Note: the PDK is modified. The flow below ran on IHP SG13G2 with a modified .lib file, in which the cells' delays, pin capacitances and power were randomly rescaled. The results are therefore not those of the original IHP SG13G2. The other PDK files (.lef, .gds, wire RC) are unchanged.

**src/rtl/pipeline_run_ctrl.sv**
```systemverilog
// Run/step/halt sequencer for the DLX pipeline: run-mode control, load-use
// hazard bubbles, HALT drain sequencing and cycle/stall counters.
module pipeline_run_ctrl #(
    parameter int DRAIN_CYCLES = 4,
    parameter int CNT_W        = 32
) (
    input  logic             clk,
    input  logic             i_reset,
    input  logic             i_start,
    input  logic             i_mode,
    input  logic             i_step_req,
    input  logic             i_halt_instr,
    input  logic             i_idex_memRead,
    input  logic [4:0]       i_idex_rt,
    input  logic [4:0]       i_ifid_rs,
    input  logic [4:0]       i_ifid_rt,
    output logic             o_step,
    output logic             o_stall,
    output logic             o_pc_write,
    output logic             o_ifid_write,
    output logic             o_halted,
    output logic             o_busy,
    output logic [2:0]       o_state,
    output logic [CNT_W-1:0] o_cycle_count,
    output logic [CNT_W-1:0] o_stall_count
);

    // state     | meaning
    // IDLE      | waiting for i_start, pipeline frozen
    // RUN       | continuous execution
    // STEP_WAIT | single-step mode, frozen until i_step_req
    // STEP_EXEC | single advancing cycle in step mode
    // DRAIN     | HALT decoded, retiring in-flight instructions
    // HALTED    | program finished, sticky until reset
    typedef enum logic [2:0] {
        S_IDLE      = 3'd0,
        S_RUN       = 3'd1,
        S_STEP_WAIT = 3'd2,
        S_STEP_EXEC = 3'd3,
        S_DRAIN     = 3'd4,
        S_HALTED    = 3'd5
    } state_t;

    localparam int DW = (DRAIN_CYCLES > 2) ? $clog2(DRAIN_CYCLES) : 1;
    localparam logic [DW-1:0] DRAIN_LOAD = DW'(DRAIN_CYCLES - 1);

    state_t           r_state;
    state_t           w_next;
    logic [DW-1:0]    r_drain_cnt;
    logic             w_drain_load;
    logic             w_adv;
    logic             w_haz;
    logic [CNT_W-1:0] r_cycle_count;
    logic [CNT_W-1:0] r_stall_count;

    assign w_adv = (r_state == S_RUN) || (r_state == S_STEP_EXEC) || (r_state == S_DRAIN);
    assign w_haz = i_idex_memRead && (i_idex_rt != 5'd0) &&
                   ((i_idex_rt == i_ifid_rs) || (i_idex_rt == i_ifid_rt));

    // o_step depends on the state register only
    assign o_step        = !w_adv;
    assign o_stall       = w_adv && w_haz && ((r_state == S_RUN) || (r_state == S_STEP_EXEC));
    assign o_pc_write    = w_adv && !o_stall && (r_state != S_DRAIN);
    assign o_ifid_write  = o_pc_write;
    assign o_halted      = (r_state == S_HALTED);
    assign o_busy        = w_adv || (r_state == S_STEP_WAIT);
    assign o_state       = r_state;
    assign o_cycle_count = r_cycle_count;
    assign o_stall_count = r_stall_count;

    always_comb begin
        w_next       = r_state;
        w_drain_load = 1'b0;
        case (r_state)
            S_IDLE: begin
                if (i_start) w_next = i_mode ? S_STEP_WAIT : S_RUN;
            end
            S_RUN: begin
                if (i_halt_instr && !o_stall) begin
                    w_next       = S_DRAIN;
                    w_drain_load = 1'b1;
                end
            end
            S_STEP_WAIT: begin
                if (i_step_req) w_next = S_STEP_EXEC;
            end
            S_STEP_EXEC: begin
                // a stalled HALT stays in IF/ID and is seen again next step
                if (i_halt_instr && !o_stall) begin
                    w_next       = S_DRAIN;
                    w_drain_load = 1'b1;
                end else begin
                    w_next = S_STEP_WAIT;
                end
            end
            S_DRAIN: begin
                if (r_drain_cnt == '0) w_next = S_HALTED;
            end
            S_HALTED: w_next = S_HALTED;
            default:  w_next = S_IDLE;
        endcase
    end

    always_ff @(posedge clk) begin
        if (i_reset) begin
            r_state       <= S_IDLE;
            r_drain_cnt   <= '0;
            r_cycle_count <= '0;
            r_stall_count <= '0;
        end else begin
            r_state <= w_next;
            if (w_drain_load)
                r_drain_cnt <= DRAIN_LOAD;
            else if ((r_state == S_DRAIN) && (r_drain_cnt != '0))
                r_drain_cnt <= r_drain_cnt - DW'(1);
            if (w_adv)
                r_cycle_count <= r_cycle_count + CNT_W'(1);
            if (o_stall)
                r_stall_count <= r_stall_count + CNT_W'(1);
        end
    end

endmodule

```
**config.mk**
```make
export PLATFORM = ihp-sg13g2
export DESIGN_NAME = pipeline_run_ctrl
export DESIGN_NICKNAME = d
export VERILOG_FILES = /design/src/rtl/pipeline_run_ctrl.sv
export SDC_FILE = /design/constraint.sdc
export NUM_CORES = 1
export LEC_CHECK = 0
export ABC_AREA = 1
export BUFFER_PORTS_ARGS = -buffer_cell sg13g2_buf_4
export CORE_MARGIN = 24
export CORE_UTILIZATION = 49
export CTS_CLUSTER_SIZE = 4
export DETAILED_ROUTE_END_ITERATION = 8
export HOLD_SLACK_MARGIN = 0.05
export LIB_FILES = /design/modified/sg13g2_stdcell_typ_1p20V_25C.lib
export PLACE_DENSITY = 0.78
export SYNTH_ARGS = -nofsm -noshare
export SYNTH_HDL_FRONTEND = slang
export SYNTH_SLANG_ARGS = --single-unit
```
**constraint.sdc**
```tcl
create_clock -name clk -period 1.5 [get_ports clk]
set_input_delay 0.15 -clock clk [delete_from_list [all_inputs] [get_ports clk]]
set_output_delay 0.15 -clock clk [all_outputs]
set_load 0.01 [all_outputs]
```
**ihp-sg13g2_excerpts/config.mk**
```make
# Some lines of ihp-sg13g2/config.mk
# The design's config.mk overrides what is set with ?=.
export DONT_USE_CELLS += \
sg13g2_lgcp_1 \
sg13g2_sighold \
sg13g2_slgcp_1 \
sg13g2_dfrbp_2
export CORE_MARGIN ?= 17.5
export PLACE_DENSITY ?= 0.65
export MIN_ROUTING_LAYER    ?= Metal2
export MAX_ROUTING_LAYER    ?= Metal5
```
**ihp-sg13g2_excerpts/tech.lef**
```lef
# Some lines of ihp-sg13g2/lef/sg13g2_tech.lef
LAYER Metal1
  TYPE ROUTING ;
  DIRECTION HORIZONTAL ;
  PITCH 0.42 ;
  WIDTH 0.16 ;
END Metal1
LAYER Metal2
  TYPE ROUTING ;
  DIRECTION VERTICAL ;
  PITCH 0.48 ;
  WIDTH 0.20 ;
END Metal2
LAYER Metal3
  TYPE ROUTING ;
  DIRECTION HORIZONTAL ;
  PITCH 0.42 ;
  WIDTH 0.20 ;
END Metal3
LAYER Metal4
  TYPE ROUTING ;
  DIRECTION VERTICAL ;
  PITCH 0.48 ;
  WIDTH 0.20 ;
END Metal4
LAYER Metal5
  TYPE ROUTING ;
  DIRECTION HORIZONTAL ;
  PITCH 0.42 ;
  WIDTH 0.20 ;
END Metal5
# Some lines of ihp-sg13g2/lef/sg13g2_stdcell.lef
SITE CoreSite
  CLASS CORE ;
  SIZE 0.48 BY 3.78 ;
END CoreSite
```
**ihp-sg13g2_excerpts/setRC.tcl**
```tcl
# Some lines of ihp-sg13g2/setRC.tcl
# kohm/um and pF/um, for estimates until the routed wires are extracted.
set_layer_rc -layer Metal2 -resistance 2.53519E-03 -capacitance 1.69121E-04
set_layer_rc -layer Metal3 -resistance 1.54329E-03 -capacitance 1.82832E-04
set_layer_rc -layer Metal4 -resistance 6.31424E-04 -capacitance 1.66454E-04
set_layer_rc -layer Metal5 -resistance 6.84051E-04 -capacitance 8.57431E-05
set_wire_rc -signal -resistance 2.07259E-03 -capacitance 1.73072E-04
set_wire_rc -clock -resistance 2.48603E-03 -capacitance 1.44812E-04
```
**ihp-sg13g2_excerpts/modified/cells.lib**
```liberty
/* modified .lib: these are not the original PDK's values */
/* An excerpt, not the whole library; the values are the modified ones that the flow read. It holds,
   for a selection of cell families, the type with the most total area after synthesis (run 1). Some
   cells of the worst setup path after layout (run 1) are included. Some of that path's arcs have
   their delay table, with only the index points near the path's slews and loads. The other tables
   are samples, cut to their first index points. Everything else is left out. */
/* /design/modified/sg13g2_stdcell_typ_1p20V_25C.lib (modified) */
library (sg13g2_stdcell_typ_1p20V_25C) {
  delay_model : table_lookup;
  capacitive_load_unit (1,pf);
  leakage_power_unit : "1pW";
  time_unit : "1ns";
  voltage_unit : "1V";
  input_threshold_pct_fall : 50;
  input_threshold_pct_rise : 50;
  nom_voltage : 1.2;
  output_threshold_pct_fall : 50;
  output_threshold_pct_rise : 50;
  slew_lower_threshold_pct_fall : 20;
  slew_lower_threshold_pct_rise : 20;
  slew_upper_threshold_pct_fall : 80;
  slew_upper_threshold_pct_rise : 80;
  power_lut_template (POWER_7x7ds1) {
    variable_1 : input_transition_time;
    variable_2 : total_output_net_capacitance;
  }
  lu_table_template (TIMING_DELAY_7x7ds1) {
    variable_1 : input_net_transition;
    variable_2 : total_output_net_capacitance;
  }
  power_lut_template (passive_POWER_7x1ds1) {
    variable_1 : input_transition_time;
  }
  cell (sg13g2_a21oi_1) {
    area : 9.072;
    cell_leakage_power : 98.4502;
    pin (Y) {
      direction : "output";
      function : "!((A1*A2)+B1)";
      timing () {
        related_pin : "A1";
        timing_sense : negative_unate;
        timing_type : combinational;
        cell_rise (TIMING_DELAY_7x7ds1) {
          index_1 ("0.0186, 0.0966");
          index_2 ("0.001, 0.0234, 0.039");
          values ( \
            "0.0469102, 0.178703, 0.268736", \
            "0.0726478, 0.211162, 0.301619" \
          );
        }
      }
    }
    pin (A1) {
      direction : "input";
      capacitance : 0.00358656;
    }
    pin (A2) {
      direction : "input";
      capacitance : 0.00362889;
    }
    pin (B1) {
      direction : "input";
      capacitance : 0.00342517;
    }
  }
  cell (sg13g2_and2_1) {
    area : 9.072;
    cell_leakage_power : 94.9509;
    pin (X) {
      direction : "output";
      function : "(A*B)";
      timing () {
        related_pin : "A";
        timing_sense : positive_unate;
        timing_type : combinational;
        cell_rise (TIMING_DELAY_7x7ds1) {
          index_1 ("0.0186, 0.0966, 0.174");
          index_2 ("0.001, 0.0234, 0.039");
          values ( \
            "0.0550269, 0.112118, 0.148392", \
            "0.0817444, 0.139643, 0.175854", \
            "0.0992771, 0.157862, 0.19426" \
          );
        }
      }
    }
    pin (A) {
      direction : "input";
      capacitance : 0.00241543;
    }
    pin (B) {
      direction : "input";
      capacitance : 0.00240931;
    }
  }
  cell (sg13g2_buf_1) {
    area : 7.2576;
    cell_leakage_power : 65.087;
    pin (X) {
      direction : "output";
      function : "A";
    }
    pin (A) {
      direction : "input";
      capacitance : 0.00219549;
    }
  }
  cell (sg13g2_buf_2) {
    area : 9.072;
    pin (X) {
      direction : "output";
      function : "A";
      timing () {
        related_pin : "A";
        timing_sense : positive_unate;
        timing_type : combinational;
        cell_rise (TIMING_DELAY_7x7ds1) {
          index_1 ("0.0186, 0.0966, 0.174");
          index_2 ("0.001, 0.0468, 0.078");
          values ( \
            "0.0639179, 0.14387, 0.193762", \
            "0.1066, 0.187784, 0.237622", \
            "0.134216, 0.217089, 0.267003" \
          );
        }
      }
    }
    pin (A) {
      direction : "input";
      capacitance : 0.00254068;
    }
  }
  cell (sg13g2_dfrbpq_1) {
    area : 48.9888;
    cell_leakage_power : 495.201;
    pin (Q) {
      direction : "output";
      function : "IQ";
    }
    pin (CLK) {
      direction : "input";
      capacitance : 0.00301895;
      internal_power () {
        rise_power (passive_POWER_7x1ds1) {
          index_1 ("0.0186, 0.0966");
          values ( \
            "0.0113782, 0.0109803" \
          );
        }
      }
    }
    pin (D) {
      direction : "input";
      capacitance : 0.00154739;
    }
    pin (RESET_B) {
      direction : "input";
      capacitance : 0.00554446;
    }
    ff (IQ,IQN) {
      clear : "RESET_B'";
      clocked_on : "CLK";
      next_state : "D";
    }
  }
  cell (sg13g2_dfrbpq_2) {
    area : 50.8032;
    pin (Q) {
      direction : "output";
      function : "IQ";
      timing () {
        related_pin : "CLK";
        timing_sense : non_unate;
        timing_type : rising_edge;
        cell_rise (TIMING_DELAY_7x7ds1) {
          index_1 ("0.0186, 0.0966, 0.174");
          index_2 ("0.001, 0.0468, 0.078");
          values ( \
            "0.152406, 0.217713, 0.257352", \
            "0.186575, 0.251874, 0.291483", \
            "0.209951, 0.275235, 0.314806" \
          );
        }
      }
    }
    pin (CLK) {
      direction : "input";
      capacitance : 0.00302918;
    }
    pin (D) {
      direction : "input";
      capacitance : 0.00155138;
    }
    pin (RESET_B) {
      direction : "input";
      capacitance : 0.00559248;
    }
    ff (IQ,IQN) {
      clear : "RESET_B'";
      clocked_on : "CLK";
      next_state : "D";
    }
  }
  cell (sg13g2_inv_1) {
    area : 5.4432;
    cell_leakage_power : 32.1316;
    pin (Y) {
      direction : "output";
      function : "!(A)";
    }
    pin (A) {
      direction : "input";
      capacitance : 0.00275275;
    }
  }
  cell (sg13g2_inv_4) {
    area : 10.8864;
    pin (Y) {
      direction : "output";
      function : "!(A)";
      timing () {
        related_pin : "A";
        timing_sense : negative_unate;
        timing_type : combinational;
        cell_fall (TIMING_DELAY_7x7ds1) {
          index_1 ("0.0186, 0.0966, 0.174");
          index_2 ("0.001, 0.0936, 0.156");
          values ( \
            "0.0175658, 0.0778834, 0.115498", \
            "0.0345387, 0.127091, 0.168011", \
            "0.0431286, 0.163757, 0.212076" \
          );
        }
      }
    }
    pin (A) {
      direction : "input";
      capacitance : 0.0107723;
    }
  }
  cell (sg13g2_nand2_1) {
    area : 7.2576;
    cell_leakage_power : 50.3723;
    pin (Y) {
      direction : "output";
      function : "!(A*B)";
      internal_power () {
        related_pin : "B";
        rise_power (POWER_7x7ds1) {
          index_1 ("0.0186, 0.0966, 0.174");
          index_2 ("0.001, 0.0234, 0.039");
          values ( \
            "0.00234014, 0.00251714, 0.00248753", \
            "0.00215713, 0.00235383, 0.00236007", \
            "0.0022967, 0.00227985, 0.00232437" \
          );
        }
      }
    }
    pin (A) {
      direction : "input";
      capacitance : 0.00395372;
    }
    pin (B) {
      direction : "input";
      capacitance : 0.00408002;
    }
  }
  cell (sg13g2_nand2_2) {
    area : 10.8864;
    pin (Y) {
      direction : "output";
      function : "!(A*B)";
      timing () {
        related_pin : "A";
        timing_sense : negative_unate;
        timing_type : combinational;
        cell_fall (TIMING_DELAY_7x7ds1) {
          index_1 ("0.0186, 0.0966");
          index_2 ("0.001, 0.0468");
          values ( \
            "0.0235951, 0.109214", \
            "0.0413646, 0.144402" \
          );
        }
      }
    }
    pin (A) {
      direction : "input";
      capacitance : 0.00766052;
    }
    pin (B) {
      direction : "input";
      capacitance : 0.00782699;
    }
  }
  cell (sg13g2_nor2_1) {
    area : 7.2576;
    cell_leakage_power : 53.9003;
    pin (Y) {
      direction : "output";
      function : "!(A+B)";
      internal_power () {
        related_pin : "B";
        rise_power (POWER_7x7ds1) {
          index_1 ("0.0186, 0.0966, 0.174");
          index_2 ("0.001, 0.0234, 0.039");
          values ( \
            "0.00169615, 0.0020134, 0.00201531", \
            "0.00163281, 0.00182107, 0.00184804", \
            "0.00174982, 0.00180427, 0.00181873" \
          );
        }
      }
    }
    pin (A) {
      direction : "input";
      capacitance : 0.00279743;
    }
    pin (B) {
      direction : "input";
      capacitance : 0.00268554;
    }
  }
  cell (sg13g2_nor2_2) {
    area : 10.8864;
    pin (Y) {
      direction : "output";
      function : "!(A+B)";
      timing () {
        related_pin : "A";
        timing_sense : negative_unate;
        timing_type : combinational;
        cell_fall (TIMING_DELAY_7x7ds1) {
          index_1 ("0.0186, 0.0966");
          index_2 ("0.001, 0.0234, 0.039");
          values ( \
            "0.0234084, 0.0503087, 0.0677069", \
            "0.048401, 0.0910463, 0.112553" \
          );
        }
      }
    }
    pin (A) {
      direction : "input";
      capacitance : 0.00533905;
    }
    pin (B) {
      direction : "input";
      capacitance : 0.00515597;
    }
  }
  cell (sg13g2_o21ai_1) {
    area : 9.072;
    cell_leakage_power : 60.7872;
    pin (Y) {
      direction : "output";
      function : "!((A1+A2)*B1)";
      timing () {
        related_pin : "A1";
        timing_sense : negative_unate;
        timing_type : combinational;
        cell_rise (TIMING_DELAY_7x7ds1) {
          index_1 ("0.0186, 0.0966");
          index_2 ("0.001, 0.0234");
          values ( \
            "0.0487943, 0.163248", \
            "0.0696043, 0.186903" \
          );
        }
      }
    }
    pin (A1) {
      direction : "input";
      capacitance : 0.00414701;
    }
    pin (A2) {
      direction : "input";
      capacitance : 0.00410894;
    }
    pin (B1) {
      direction : "input";
      capacitance : 0.00394784;
    }
  }
  cell (sg13g2_or2_1) {
    area : 9.072;
    cell_leakage_power : 51.7028;
    pin (X) {
      direction : "output";
      function : "(A+B)";
      timing () {
        related_pin : "A";
        timing_sense : positive_unate;
        timing_type : combinational;
        cell_rise (TIMING_DELAY_7x7ds1) {
          index_1 ("0.0186, 0.0966");
          index_2 ("0.001, 0.0234, 0.039");
          values ( \
            "0.0400204, 0.0868621, 0.1177", \
            "0.0664066, 0.11362, 0.144495" \
          );
        }
      }
    }
    pin (A) {
      direction : "input";
      capacitance : 0.0033575;
    }
    pin (B) {
      direction : "input";
      capacitance : 0.00312408;
    }
  }
  cell (sg13g2_tiehi) {
    area : 7.2576;
    cell_leakage_power : 27.8717;
    pin (L_HI) {
      direction : "output";
      function : "1";
    }
  }
}
```
# results with the modified .lib
# Word-level counts from Yosys, hierarchy flattened
# Cells that the tools add are included.
[word_totals]
latchBits = 0
reg_bits = 69
output_inout_bits = 73
n_memories = 0
mem_bits_rw = 0
elab_cells = 51
in_bits = 22
mem_bits_ro = 0
[op_classes]
shift = 0
mul = 0
muxes = 11
reduce_logical = 21
addsub = 3
n_eq_ne = 12
div = 0
order_cmp = 0
bitwise_logic = 0
[op_table]
columns = ["op", "n"]
rows = [
  ["32-bit by 1-bit adder with 32-bit output, second input constant", 2],
  ["3-bit one-hot mux with 6 select lines", 1],
  ["3-bit two-way mux", 5],
  ["5-bit == test", 2],
  ["1-bit logical AND", 8],
  ["3-bit by 2-bit == test with 1-bit output, second input constant", 2],
  ["3-bit == test, second input constant", 2],
  ["2-bit two-way mux", 3],
  ["5-bit nonzero test", 1],
  ["1-bit logical OR", 4],
  ["2-bit by 1-bit != test with 1-bit output, second input constant", 2],
  ["2-bit != test, second input constant", 2],
  ["4-bit AND reduction", 1],
  ["2-bit nonzero test", 2],
  ["3-bit by 1-bit == test with 1-bit output, second input constant", 1],
  ["3-bit zero test", 1],
  ["3-bit != test, second input constant", 1],
  ["1-bit zero test", 2],
  ["2-bit zero test", 1],
  ["1-bit two-way mux", 2],
  ["2-bit OR reduction", 1],
  ["2-bit by 1-bit subtractor with 2-bit output, second input constant", 1],
]

# Longest topological paths before layout
# Gate-level depths: netlist (run 1).
[logic_depth]
depth_word = 10
ltp_mapped = 18
ltp_nobuf = 18

# Worst setup path after synthesis (run 1)
# No wires, ideal clock.
[synth_timing]
path_kind = "register to register"
startpoint = "reg r_state[2] (netlist: o_state[2])"
endpoint = "reg r_cycle_count[24] (netlist: o_cycle_count[24])"
n_path_buf = 0
t_arrival_ns = 1.522
path_slack_ns = -0.130
t_required_ns = 1.393
setup_time_ns = 0.107
synth_period_minus_slack_ns = 1.630
stages_incl_launch_ff = 19
path_cell_list = "dfrbpq_1 -> inv_4 -> nor3_2 -> nor2_2 -> nor2_2 -> nand2_2 -> nor2b_2 -> nand2_2 -> nor2_2 -> nand2_2 -> nor2_2 -> nand3_1 -> nor2_2 -> nand2_2 -> nor2_2 -> nand2_2 -> nor2_1 -> nor2_1 -> nor2_2"
[synth_via]
elab_chain_cells = 3
word_cells_on_any_way = 5
classes_between = "3 x eq/ne; 2 x reduce/logical"
[synth_lines]
columns = ["element", "line_no", "rtl"]
rows = [
  ["start: declaration", "47", "state_t r_state;"],
  ["start signal: assignment", "111", "r_state <= w_next;"],
  ["3-bit by 1-bit == test with 1-bit output / 3-bit by 2-bit == test with 1-bit output (equally long branches)", "56", "assign w_adv = (r_state == S_RUN) || (r_state == S_STEP_EXEC) || (r_state == S_DRAIN);"],
  ["1-bit logical OR", "56", ""],
  ["1-bit logical OR *", "56", ""],
  ["end signal: assignment", "117", "r_cycle_count <= r_cycle_count + CNT_W'(1);"],
  ["end: declaration", "53", "logic [CNT_W-1:0] r_cycle_count;"],
]
# Mark *: on every way between the ends. The rest lies on a longest branch, timed or not.
# A chain may end at the register's enable or synchronous reset.

# Final worst setup path (run 1)
[layout_timing]
startpoint = "reg r_state[2] (netlist: o_state[2])"
endpoint = "reg r_cycle_count[18] (netlist: o_cycle_count[18])"
# Same word-level chain as after synthesis.

# Use of the excerpt's cells after synthesis (run 1)
[synth_cell_usage]
columns = ["cell", "n", "total_area_um2"]
rows = [
  ["dfrbpq_1", 69, 3380.2],
  ["nor2_1", 84, 609.6],
  ["nand2_1", 48, 348.4],
  ["inv_1", 54, 293.9],
  ["o21ai_1", 15, 136.1],
  ["a21oi_1", 14, 127.0],
  ["and2_1", 11, 99.8],
  ["nor2_2", 9, 98.0],
  ["buf_1", 9, 65.3],
  ["nand2_2", 6, 65.3],
  ["or2_1", 2, 18.1],
  ["inv_4", 1, 10.9],
  ["tiehi", 1, 7.3],
  ["other types (14)", 111, 1083.1],
  ["total", 434, 6343.1],
]

# Slew, load and delay along the final worst setup path (run 1)
# Extracted parasitics: loads include the wires, and delays are computed at the effective capacitance, not at the whole load.
[layout_path_start]
path_kind = "register to register"
launch_clk_at_ns = 0.3752
[layout_arcs]
columns = ["cell", "pins", "edge_in_out", "input_wire_delay_ns", "input_slew_ns", "fanout", "output_load_pF", "cell_delay_ns"]
rows = [
  ["dfrbpq_2", "CLK->Q", "rise->rise", 0.0000, 0.0393, 3, 0.0229, 0.1926],
  ["inv_4", "A->Y", "rise->fall", 0.0003, 0.0531, 2, 0.0111, 0.0332],
  ["nor3_2", "A->Y", "fall->rise", 0.0001, 0.0216, 2, 0.0092, 0.1065],
  ["nor2_2", "A->Y", "rise->fall", 0.0000, 0.0923, 3, 0.0205, 0.0831],
  ["nor2_2", "A->Y", "fall->rise", 0.0006, 0.0561, 2, 0.0135, 0.0888],
  ["nand2_2", "A->Y", "rise->fall", 0.0001, 0.0774, 2, 0.0122, 0.0612],
  ["nor2b_2", "A->Y", "fall->rise", 0.0002, 0.0475, 2, 0.0133, 0.0755],
  ["nand2_2", "A->Y", "rise->fall", 0.0001, 0.0731, 2, 0.0089, 0.0529],
  ["nor2_2", "B->Y", "fall->rise", 0.0001, 0.0395, 2, 0.0123, 0.0721],
  ["nand2_2", "A->Y", "rise->fall", 0.0002, 0.0684, 2, 0.0083, 0.0504],
  ["nor2_2", "B->Y", "fall->rise", 0.0000, 0.0376, 2, 0.0077, 0.0569],
  ["nand3_1", "A->Y", "rise->fall", 0.0000, 0.0517, 1, 0.0056, 0.0711],
  ["nor2_2", "B->Y", "fall->rise", 0.0000, 0.0628, 2, 0.0117, 0.0782],
  ["nand2_2", "A->Y", "rise->fall", 0.0001, 0.0694, 2, 0.0107, 0.0556],
  ["nor2_2", "A->Y", "fall->rise", 0.0001, 0.0428, 4, 0.0261, 0.1223],
  ["buf_2", "A->X", "rise->rise", 0.0003, 0.1242, 2, 0.0142, 0.1400],
  ["nor2_2", "B->Y", "rise->fall", 0.0001, 0.0490, 1, 0.0074, 0.0370],
  ["nor3_1", "C->Y", "fall->rise", 0.0001, 0.0415, 1, 0.0054, 0.1010],
]
[layout_capture]
t_arrival_ns = 1.8564
t_required_ns = 1.7469
path_slack_ns = -0.1095

# results with the modified .lib
==> flow_summary_export.csv, run 1 <==
group,metric,value,unit
run_status,status,"complete, but fails checks",
run_status,violations,"fanout limit, setup timing",
layout,drive_above_1_share,29.8,%
layout,area_delta_synth_final,54.5,%
critical_path,regToRegStartpoint,"o_state[2]$_SDFFE_PP0P_",
layout,utilization,78.6,%
synth,syn_avg_cell_area,14.6,um2
power,power_density,526,nW/um2
synth,yosys.area.top_type,"dfrbpq_1",
critical_path,r2r_end,"o_cycle_count[18]$_SDFFE_PP0P_",
floorplan,core,12500,um2
power,sw_frac_of_total,18.2,%
power,p_leak,145,nW
floorplan,tapCellCount,0,
route,via_count,3766,
layout,mostFrequentLayoutCells,"buf_4 (95), buf_1 (88), tiehi (69)",
critical_path,crit_type,"reg2reg",
timing,tns,-1.02,ns
route,wl_metal4,371,um
place,portBuffers,94,
synth,synth-seq-cells,69,
power,pwr-share-comb,14.2,%
power,peakVddDrop,0.00633,V
floorplan,design.portCount,95,
timing,relSlewSlack,87.8,%
worst_hold_path,min-delay-start,"i_mode",
power,power_switching,0.936,mW
timing,worstMarginPinSlew,0.306,ns
place,dp.cells,646,
timing,fin_crit_sh,107,%
route,metal2_length,8.89,mm
synth,synth-seq-area-share,53.3,%
grt,overflow,0,
clocking,cts_root_buf,"buf_4",
timing,max_freq,621,MHz
place,dp_hpwl,11.3,mm
timing,hold_violations,0,
critical_path,crit_arrival,1.86,ns
worst_hold_path,holdPathEnd,"o_state[1]$_SDFFE_PP0P_",
timing,slew_violations,0,
layout,final_cells,722,
timing,setup_violations,20,
synth,synth_area_leaders,"dfrbpq_1 (53%), nor2_1 (9.6%), nor3_1 (7.6%)",
power,p_clk_share,33.5,%
power,p_int,4.22,mW
critical_path,reg2regPathDepth,17,
clocking,clk_path_buf_depth,2,
critical_path,cp-end-kind,"flop",
power,seqPwrFrac,52.3,%
clocking,cts_tree,"built",
clocking,clkTransAtPathRegs,0.04,ns
place,place_area,8570,um2
route,drtPass1Iterations,4,
timing,skew,0.00552,ns
floorplan,die_area,26200,um2
critical_path,crit_required,1.75,ns
critical_path,cp-start-kind,"flop",
power,p_total,5.16,mW
synth,synth_warnings,1,
route,wl_metal3,6.34,mm
critical_path,r2r_slack,-0.11,ns
grt,grt_max_degree,17,
clocking,cts_made_buffers,17,
synth,synthCells,434,
route,routedWlPerCell,21.6,um
clocking,h-tree-depth,4,
synth,synth.distinct_cells,27,
route,drcViolationCount,0,
critical_path,critPathLaunch,"o_state[2]$_SDFFE_PP0P_",
route,routed_via_density,5.22,
critical_path,crit_fanout,4,
timing,fin_crit,1.61,ns
layout,stdcell_area,9800,um2
layout,final_nets,731,
worst_hold_path,whs_path_depth,5,
floorplan,die_w,162,um
floorplan,start_util,50.9,%
place,finalWeightedCongestion,0.541,
timing,whs,0.0868,ns
synth,syn_area,6340,um2
route,drt_wl_total,15.6,mm
route,drt_iter0_drc,268,
worst_hold_path,min_path_type,"in2reg",
timing,rsz0062_at_grt,"yes",
grt,grtUsageTotal,7.74,%
synth,synth_top_area_share,53.3,%
floorplan,dieHeight,162,um
timing,fanout_violations,1,
layout,antennaDiodeCount,0,
floorplan,rows,29,
grt,antenna_found_initial,0,
clocking,insertion_delay,0.38,ns
grt,grt_pass1_vias,3648,
layout,final_common_cell,"buf_4",
clocking,cts_num_sinks,69,
place,dp_slack,-0.188,ns
grt,grt_pass1_wl,23.0,mm
route,detail-route-antenna-nets,0,
run,cap_violations,0,
timing,setup_slack,-0.109,ns
timing repair:
action / in CTS / in global routing
pin swaps: 2 / 21
hold endpoints to repair: 5 / 0
setup buffers: 37 / 21
resized for setup: 7 / 74
hold buffers: 3 / 0
endpoints found under the setup margin: 16 / 46
state kept, by name, indices dropped and copies added (netlist names):
signal	cells
o_cycle_count	32
o_stall_count	32
o_state	3
r_drain_cnt	2
cell usage after synthesis (all sizes together):
cell    instances
inv            56
a221oi          1
nand3b          1
and3            3
a22oi           2
nor4            5
and2           11
nand4           9
nor2           93
nand2b          5
nor3           55
or2             2
o21ai          15
nand3           9
nor2b          19
a21o            1
dfrbpq         69
buf             9
a21oi          14
nand2          54
tiehi           1
power groups by stage:
stage	Combinational, mW	Sequential, mW	Clock, mW
after CTS	0.695	2.69	1.75
final	0.733	2.69	1.73
after global routing	0.800	2.70	1.83
after detailed placement	0.627	2.72	0
after floorplan	0.285	2.74	0
after global placement	0.615	2.72	0
cell type report:
type	count	area, um2
tie	69	501
inverter	56	321
timing repair buffer	197	2240
sequential	69	3380
multi-input combinational	299	2870
fill	522	2670
clock buffer	21	421
clock inverter	11	59.9
how the worst max path moves through the flow:
stage                                                end  slack (ns)  cells past startpoint
after floorplan           o_cycle_count[24]$_SDFFE_PP0P_       -0.08                     18
after global placement    o_stall_count[31]$_SDFFE_PP0P_       -0.11                     11
after detailed placement  o_stall_count[31]$_SDFFE_PP0P_       -0.19                     11
after CTS                 o_cycle_count[21]$_SDFFE_PP0P_       -0.03                     18
after global routing      o_stall_count[23]$_SDFFE_PP0P_       -0.25                     15
final                     o_cycle_count[18]$_SDFFE_PP0P_       -0.11                     17
cell families (layout without fill, tap and decap cells):
| group | count (synthesis) | in the layout | synth area share (%) |
|---|---|---|---|
| compound gates | 33 | 33 | 4.92 |
| buf+inv | 65 | 285 | 5.95 |
| flops | 69 | 69 | 53.3 |
| other cells | 1 | 69 | 0.114 |
| simple gates | 266 | 266 | 35.7 |
metal layers:
metal | share of wire, % | GRT usage, %
Metal3 | 41 | 11.6
Metal4 | 2.4 | 0.121
Metal5 | 0 | 0
Metal2 | 57 | 20.3
worst max-delay path: stages, from the launching register on:
cell	delay, ns
dfrbpq_2	0.19
inv_4	0.03
nor3_2	0.11
nor2_2	0.08
nor2_2	0.09
nand2_2	0.06
nor2b_2	0.08
nand2_2	0.05
nor2_2	0.07
nand2_2	0.05
nor2_2	0.06
nand3_1	0.07
nor2_2	0.08
nand2_2	0.06
nor2_2	0.12
buf_2	0.14
nor2_2	0.04
nor3_1	0.10
(Power assumes the default switching activity.)
==> run 2, diff against run 1 <==
--- a/config.mk
+++ b/config.mk
@@ -13,7 +13,8 @@
 export DETAILED_ROUTE_END_ITERATION = 8
 export HOLD_SLACK_MARGIN = 0.05
 export LIB_FILES = /design/modified/sg13g2_stdcell_typ_1p20V_25C.lib
-export PLACE_DENSITY = 0.78
+export PLACE_DENSITY_LB_ADDON = 0.12
+export RECOVER_POWER = 100
 export SYNTH_ARGS = -nofsm -noshare
 export SYNTH_HDL_FRONTEND = slang
 export SYNTH_SLANG_ARGS = --single-unit
# results with the modified .lib
==> flow_summary_export.csv, run 2 (synthesis gave the netlist of run 1 again) <==
group,metric,value,unit
timing,max_freq,644,MHz
floorplan,rows,29,
place,dp_slack,-0.163,ns
timing,fin_crit_sh,104,%
route,drt_wl_total,14.3,mm
timing,setup_violations,12,
grt,grt_max_degree,17,
timing,fin_crit,1.55,ns
layout,area_delta_synth_final,44.2,%
clocking,clkTransAtPathRegs,0.04,ns
floorplan,die_w,162,um
layout,drive_above_1_share,18.7,%
critical_path,crit_required,1.76,ns
floorplan,core,12500,um2
run,cap_violations,0,
critical_path,crit_type,"reg2reg",
clocking,clk_path_buf_depth,2,
critical_path,crit_fanout,4,
floorplan,dieHeight,162,um
route,drtPass1Iterations,4,
run_status,status,"complete, but fails checks",
worst_hold_path,min_path_type,"in2reg",
grt,antenna_found_initial,0,
layout,final_cells,697,
layout,utilization,73.3,%
power,peakVddDrop,0.0110,V
layout,antennaDiodeCount,0,
clocking,cts_root_buf,"buf_4",
floorplan,design.portCount,95,
critical_path,cp-end-kind,"flop",
place,place_area,8570,um2
power,power_density,549,nW/um2
run_status,violations,"fanout limit, setup timing",
timing,whs,0.0835,ns
timing,fanout_violations,1,
layout,final_nets,710,
clocking,h-tree-depth,4,
timing,setup_slack,-0.0527,ns
critical_path,cp-start-kind,"flop",
place,dp.cells,646,
place,finalWeightedCongestion,0.535,
timing,skew,0.00417,ns
place,dp_hpwl,11.3,mm
power,p_total,5.02,mW
grt,overflow,0,
layout,mostFrequentLayoutCells,"buf_1 (108), nor2_1 (72), tiehi (69)",
grt,grtUsageTotal,7.46,%
floorplan,tapCellCount,0,
power,p_leak,147,nW
clocking,cts_tree,"built",
layout,final.fill_count,629,
grt,grt_pass1_wl,22.1,mm
timing,relSlewSlack,89.1,%
place,portBuffers,94,
critical_path,reg2regPathDepth,17,
grt,grt_pass1_vias,3482,
floorplan,start_util,50.9,%
route,via_count,3520,
clocking,insertion_delay,0.38,ns
timing,slew_violations,0,
layout,final_common_cell,"buf_1",
route,routed_via_density,5.05,
route,detail-route-antenna-nets,0,
timing,worstMarginPinSlew,0.274,ns
clocking,cts_num_sinks,69,
clocking,cts_made_buffers,17,
layout,stdcell_area,9140,um2
worst_hold_path,whs_path_depth,5,
timing,tns,-0.255,ns
floorplan,die_area,26200,um2
timing,hold_violations,0,
route,drcViolationCount,0,
timing,rsz0062_at_grt,"yes",
route,drt_iter0_drc,231,
critical_path,crit_arrival,1.82,ns
route,routedWlPerCell,20.6,um
## run 2: path summary, 6_finish.rpt
path	start	to	slack, ns
worst min-delay path	i_mode	o_state[1]$_SDFFE_PP0P_	0.08
worst min register to register	o_cycle_count[31]$_SDFFE_PP0P_	o_cycle_count[31]$_SDFFE_PP0P_	0.27
worst max register to register	o_state[2]$_SDFFE_PP0P_	o_cycle_count[22]$_SDFFE_PP0P_	-0.05
worst max-delay path	o_state[2]$_SDFFE_PP0P_	o_cycle_count[22]$_SDFFE_PP0P_	-0.05
## run 2: repair_timing
item,4_1_cts,5_1_grt
setup buffers,1,20
endpoints found under the setup margin,4,45
hold endpoints to repair,3,1
resized for setup,2,48
hold buffers,2,1
pin swaps,1,14
## run 2: layer usage
| layer | share of wire (%) | wire, um | track usage (%) | vias up |
|---|---|---|---|---|
| Metal4 | 2.0 | 286 | 0.0346 | 0 |
| Metal3 | 40 | 5780 | 10.9 | 81 |
| Metal5 | 0 | 0 | 0 | - |
| Metal1 | - | - | - | 1905 |
| Metal2 | 58 | 8280 | 19.9 | 1534 |
## run 2: power breakdown
part	switching (mW)	internal (mW)	total (mW)
Combinational	0.324	0.325	0.649
Clock	0.536	1.14	1.68
Sequential	0.0387	2.65	2.69
## run 2: area by class of cell
| class | instances | area [um2] | share of cell area (%) |
|---|---|---|---|
| inverter | 56 | 318 | 3.47 |
| tie | 69 | 501 | 5.48 |
| timing repair buffer | 176 | 1740 | 19.0 |
| clock inverter | 11 | 59.9 | 0.655 |
| sequential | 69 | 3380 | 37.0 |
| multi-input combinational | 299 | 2750 | 30.1 |
| clock buffer | 17 | 392 | 4.29 |
## run 2: worst max-delay path, cell delays in order (launching register included)
cell      delay [ns]
dfrbpq_2        0.19
inv_4           0.04
nor3_2          0.08
nor2_2          0.07
nor2_2          0.07
nand2_2         0.05
nor2b_2         0.07
nand2_2         0.05
nor2_2          0.08
nand2_2         0.06
nor2_2          0.06
nand3_1         0.08
nor2_2          0.09
nand2_2         0.06
nor2_2          0.12
buf_1           0.12
a21oi_2         0.05
nor3_1          0.09
==> run 3, diff against run 2 <==
--- a/config.mk
+++ b/config.mk
@@ -7,6 +7,7 @@
 export LEC_CHECK = 0
 export ABC_AREA = 1
 export BUFFER_PORTS_ARGS = -buffer_cell sg13g2_buf_4
+export CORE_ASPECT_RATIO = 1.1
 export CORE_MARGIN = 24
 export CORE_UTILIZATION = 49
 export CTS_CLUSTER_SIZE = 4
==> constraint.sdc (replaced) <==
create_clock -name clk -period 1.5 [get_ports clk]
set_input_delay 0.225 -clock clk [delete_from_list [all_inputs] [get_ports clk]]
set_output_delay 0.225 -clock clk [all_outputs]
set_load 0.01 [all_outputs]
# results with the modified .lib
==> flow_summary_export.csv, run 3 (synthesis gave the netlist of run 1 again) <==
group,metric,value,unit
grt,grt_pass1_wl,23.0,mm
timing,setup_violations,14,
grt,overflow,0,
timing,hold_violations,0,
critical_path,critical_path.top_delay_family,"simple AND/OR/NAND/NOR gates",
critical_path,cp_slowest_stage_delay,0.19,ns
timing,worstMarginPinSlew,0.268,ns
timing,rsz0062_at_grt,"yes",
floorplan,start_util,51.6,%
critical_path,crit_fanout,4,
floorplan,die_w,156,um
floorplan,rows,30,
route,via_count,3599,
clocking,cts_tree,"built",
critical_path,crit_cells,19,
run,cap_violations,0,
timing,max_freq,620,MHz
clocking,clk_path_buf_depth,2,
route,metal2_length,8.36,mm
clocking,h-tree-depth,4,
timing,fin_crit,1.61,ns
worst_hold_path,min_path_type,"in2reg",
timing,setup_slack,-0.112,ns
critical_path,cpMostUsedCell,"nor2_2",
route,drt_wl_total,14.8,mm
grt,grtUsageTotal,7.66,%
critical_path,crit_type,"reg2reg",
clocking,insertion_delay,0.38,ns
critical_path,reg2regPathDepth,19,
layout,area_delta_synth_final,52.1,%
critical_path,cp_slowest_cell,"dfrbpq_2",
clocking,clkTransAtPathRegs,0.04,ns
route,wl_metal4,643,um
route,routedWlPerCell,20.7,um
timing,skew,0.00591,ns
critical_path,crit_arrival,1.88,ns
critical_path,cp_num_buf_inv,2,
layout,drive_above_1_share,27.9,%
layout,antennaDiodeCount,0,
floorplan,dieHeight,167,um
clocking,cts_hold_buf,0,
floorplan,tapCellCount,0,
grt,antenna_found_initial,0,
timing,tns,-0.694,ns
route,drcViolationCount,0,
clocking,cts_num_sinks,69,
power,p_leak,139,nW
layout,final_common_cell,"buf_4",
floorplan,core,12300,um2
floorplan,design.portCount,95,
grt,grt_max_degree,17,
critical_path,cp-end-kind,"flop",
grt,grt_pass1_vias,3579,
layout,final_nets,731,
place,finalWeightedCongestion,0.505,
route,wl_metal3,5.80,mm
run_status,status,"complete, but fails checks",
clocking,cts_root_buf,"buf_4",
place,dp_hpwl,11.4,mm
critical_path,cp-start-kind,"flop",
timing,whs,0.119,ns
worst_hold_path,whs_path_depth,4,
run_status,violations,"fanout limit, setup timing",
power,peakVddDrop,0.0140,V
timing,fin_crit_sh,107,%
route,detail-route-antenna-nets,0,
floorplan,die_area,26200,um2
timing,slew_violations,0,
timing,relSlewSlack,89.3,%
critical_path,critical_path.cell_chain,"inv_4 > nor2_2 > nor2_2 > nor2_2 > nand2_2 > nor2b_2 > nand2_2 > nor2_2 > nand2_2 > nor2_2 > nand3_1 > nor2_2 > nand2_2 > nor2_2 > buf_2 > nand2_2 > nor2b_2 > nor2_2 > nor2_2",
route,routed_via_density,5.01,
timing,fanout_violations,1,
route,drtPass1Iterations,4,
layout,mostFrequentLayoutCells,"buf_4 (95), buf_1 (87), nor2_1 (70)",
place,portBuffers,94,
critical_path,crit_required,1.77,ns
clocking,cts_made_buffers,17,
route,drt_iter0_drc,222,
power,power_density,522,nW/um2
-- run 3: worst min-delay path: cells and delay by family --
family,cells,cell delay [ns]
simple gates,3,0.17
buf+inv,1,0.07
-- run 3: power breakdown --
group | total, mW | internal (mW) | switching (mW)
Combinational | 0.662 | 0.341 | 0.321
Clock | 1.68 | 1.14 | 0.540
Sequential | 2.69 | 2.65 | 0.0404
Total | 5.03 | 4.13 | 0.902
-- run 3: worst paths after layout --
check	from	endpoint	slack (ns)
hold reg to reg	r_drain_cnt[1]$_SDFFE_PP0P_	r_drain_cnt[1]$_SDFFE_PP0P_	0.29
hold / removal	i_step_req	o_state[1]$_SDFFE_PP0P_	0.12
setup / recovery	o_state[0]$_SDFFE_PP0P_	o_cycle_count[20]$_SDFFE_PP0P_	-0.11
setup reg to reg	o_state[0]$_SDFFE_PP0P_	o_cycle_count[20]$_SDFFE_PP0P_	-0.11
-- run 3: area by class of cell --
class                      instances  area (um2)
sequential                        69        3380
multi-input combinational        299        2820
fill                             558        2650
timing repair buffer             197        2170
tie                               69         501
clock buffer                      17         392
inverter                          56         321
clock inverter                    11        59.9
-- run 3: stage by stage --
stage,area [um2],setup WS (ns),total power [mW],util (%),std cells
2_1_floorplan,6850,-0.0802,3.02,-,502
3_3_place_gp,8630,-0.157,3.34,70.2,654
3_5_place_dp,8630,-0.246,3.36,70.2,654
4_1_cts,9300,-0.0277,5.04,75.6,709
5_1_grt,9650,-0.248,5.22,78.4,718
6_report,9650,-0.112,5.03,78.4,718
-- run 3: metal layers --
layer	share of wire, %	GRT usage [%]
Metal2	56	20.6
Metal3	39	10.9
Metal4	4.3	0.119
Metal5	0.24	0
-- run 3: timing repair --
| item | in CTS | in global routing |
|---|---|---|
| gates resized for setup | 3 | 62 |
| pin swaps | 6 | 16 |
| setup buffers | 27 | 16 |
| setup endpoints to repair | 19 | 46 |
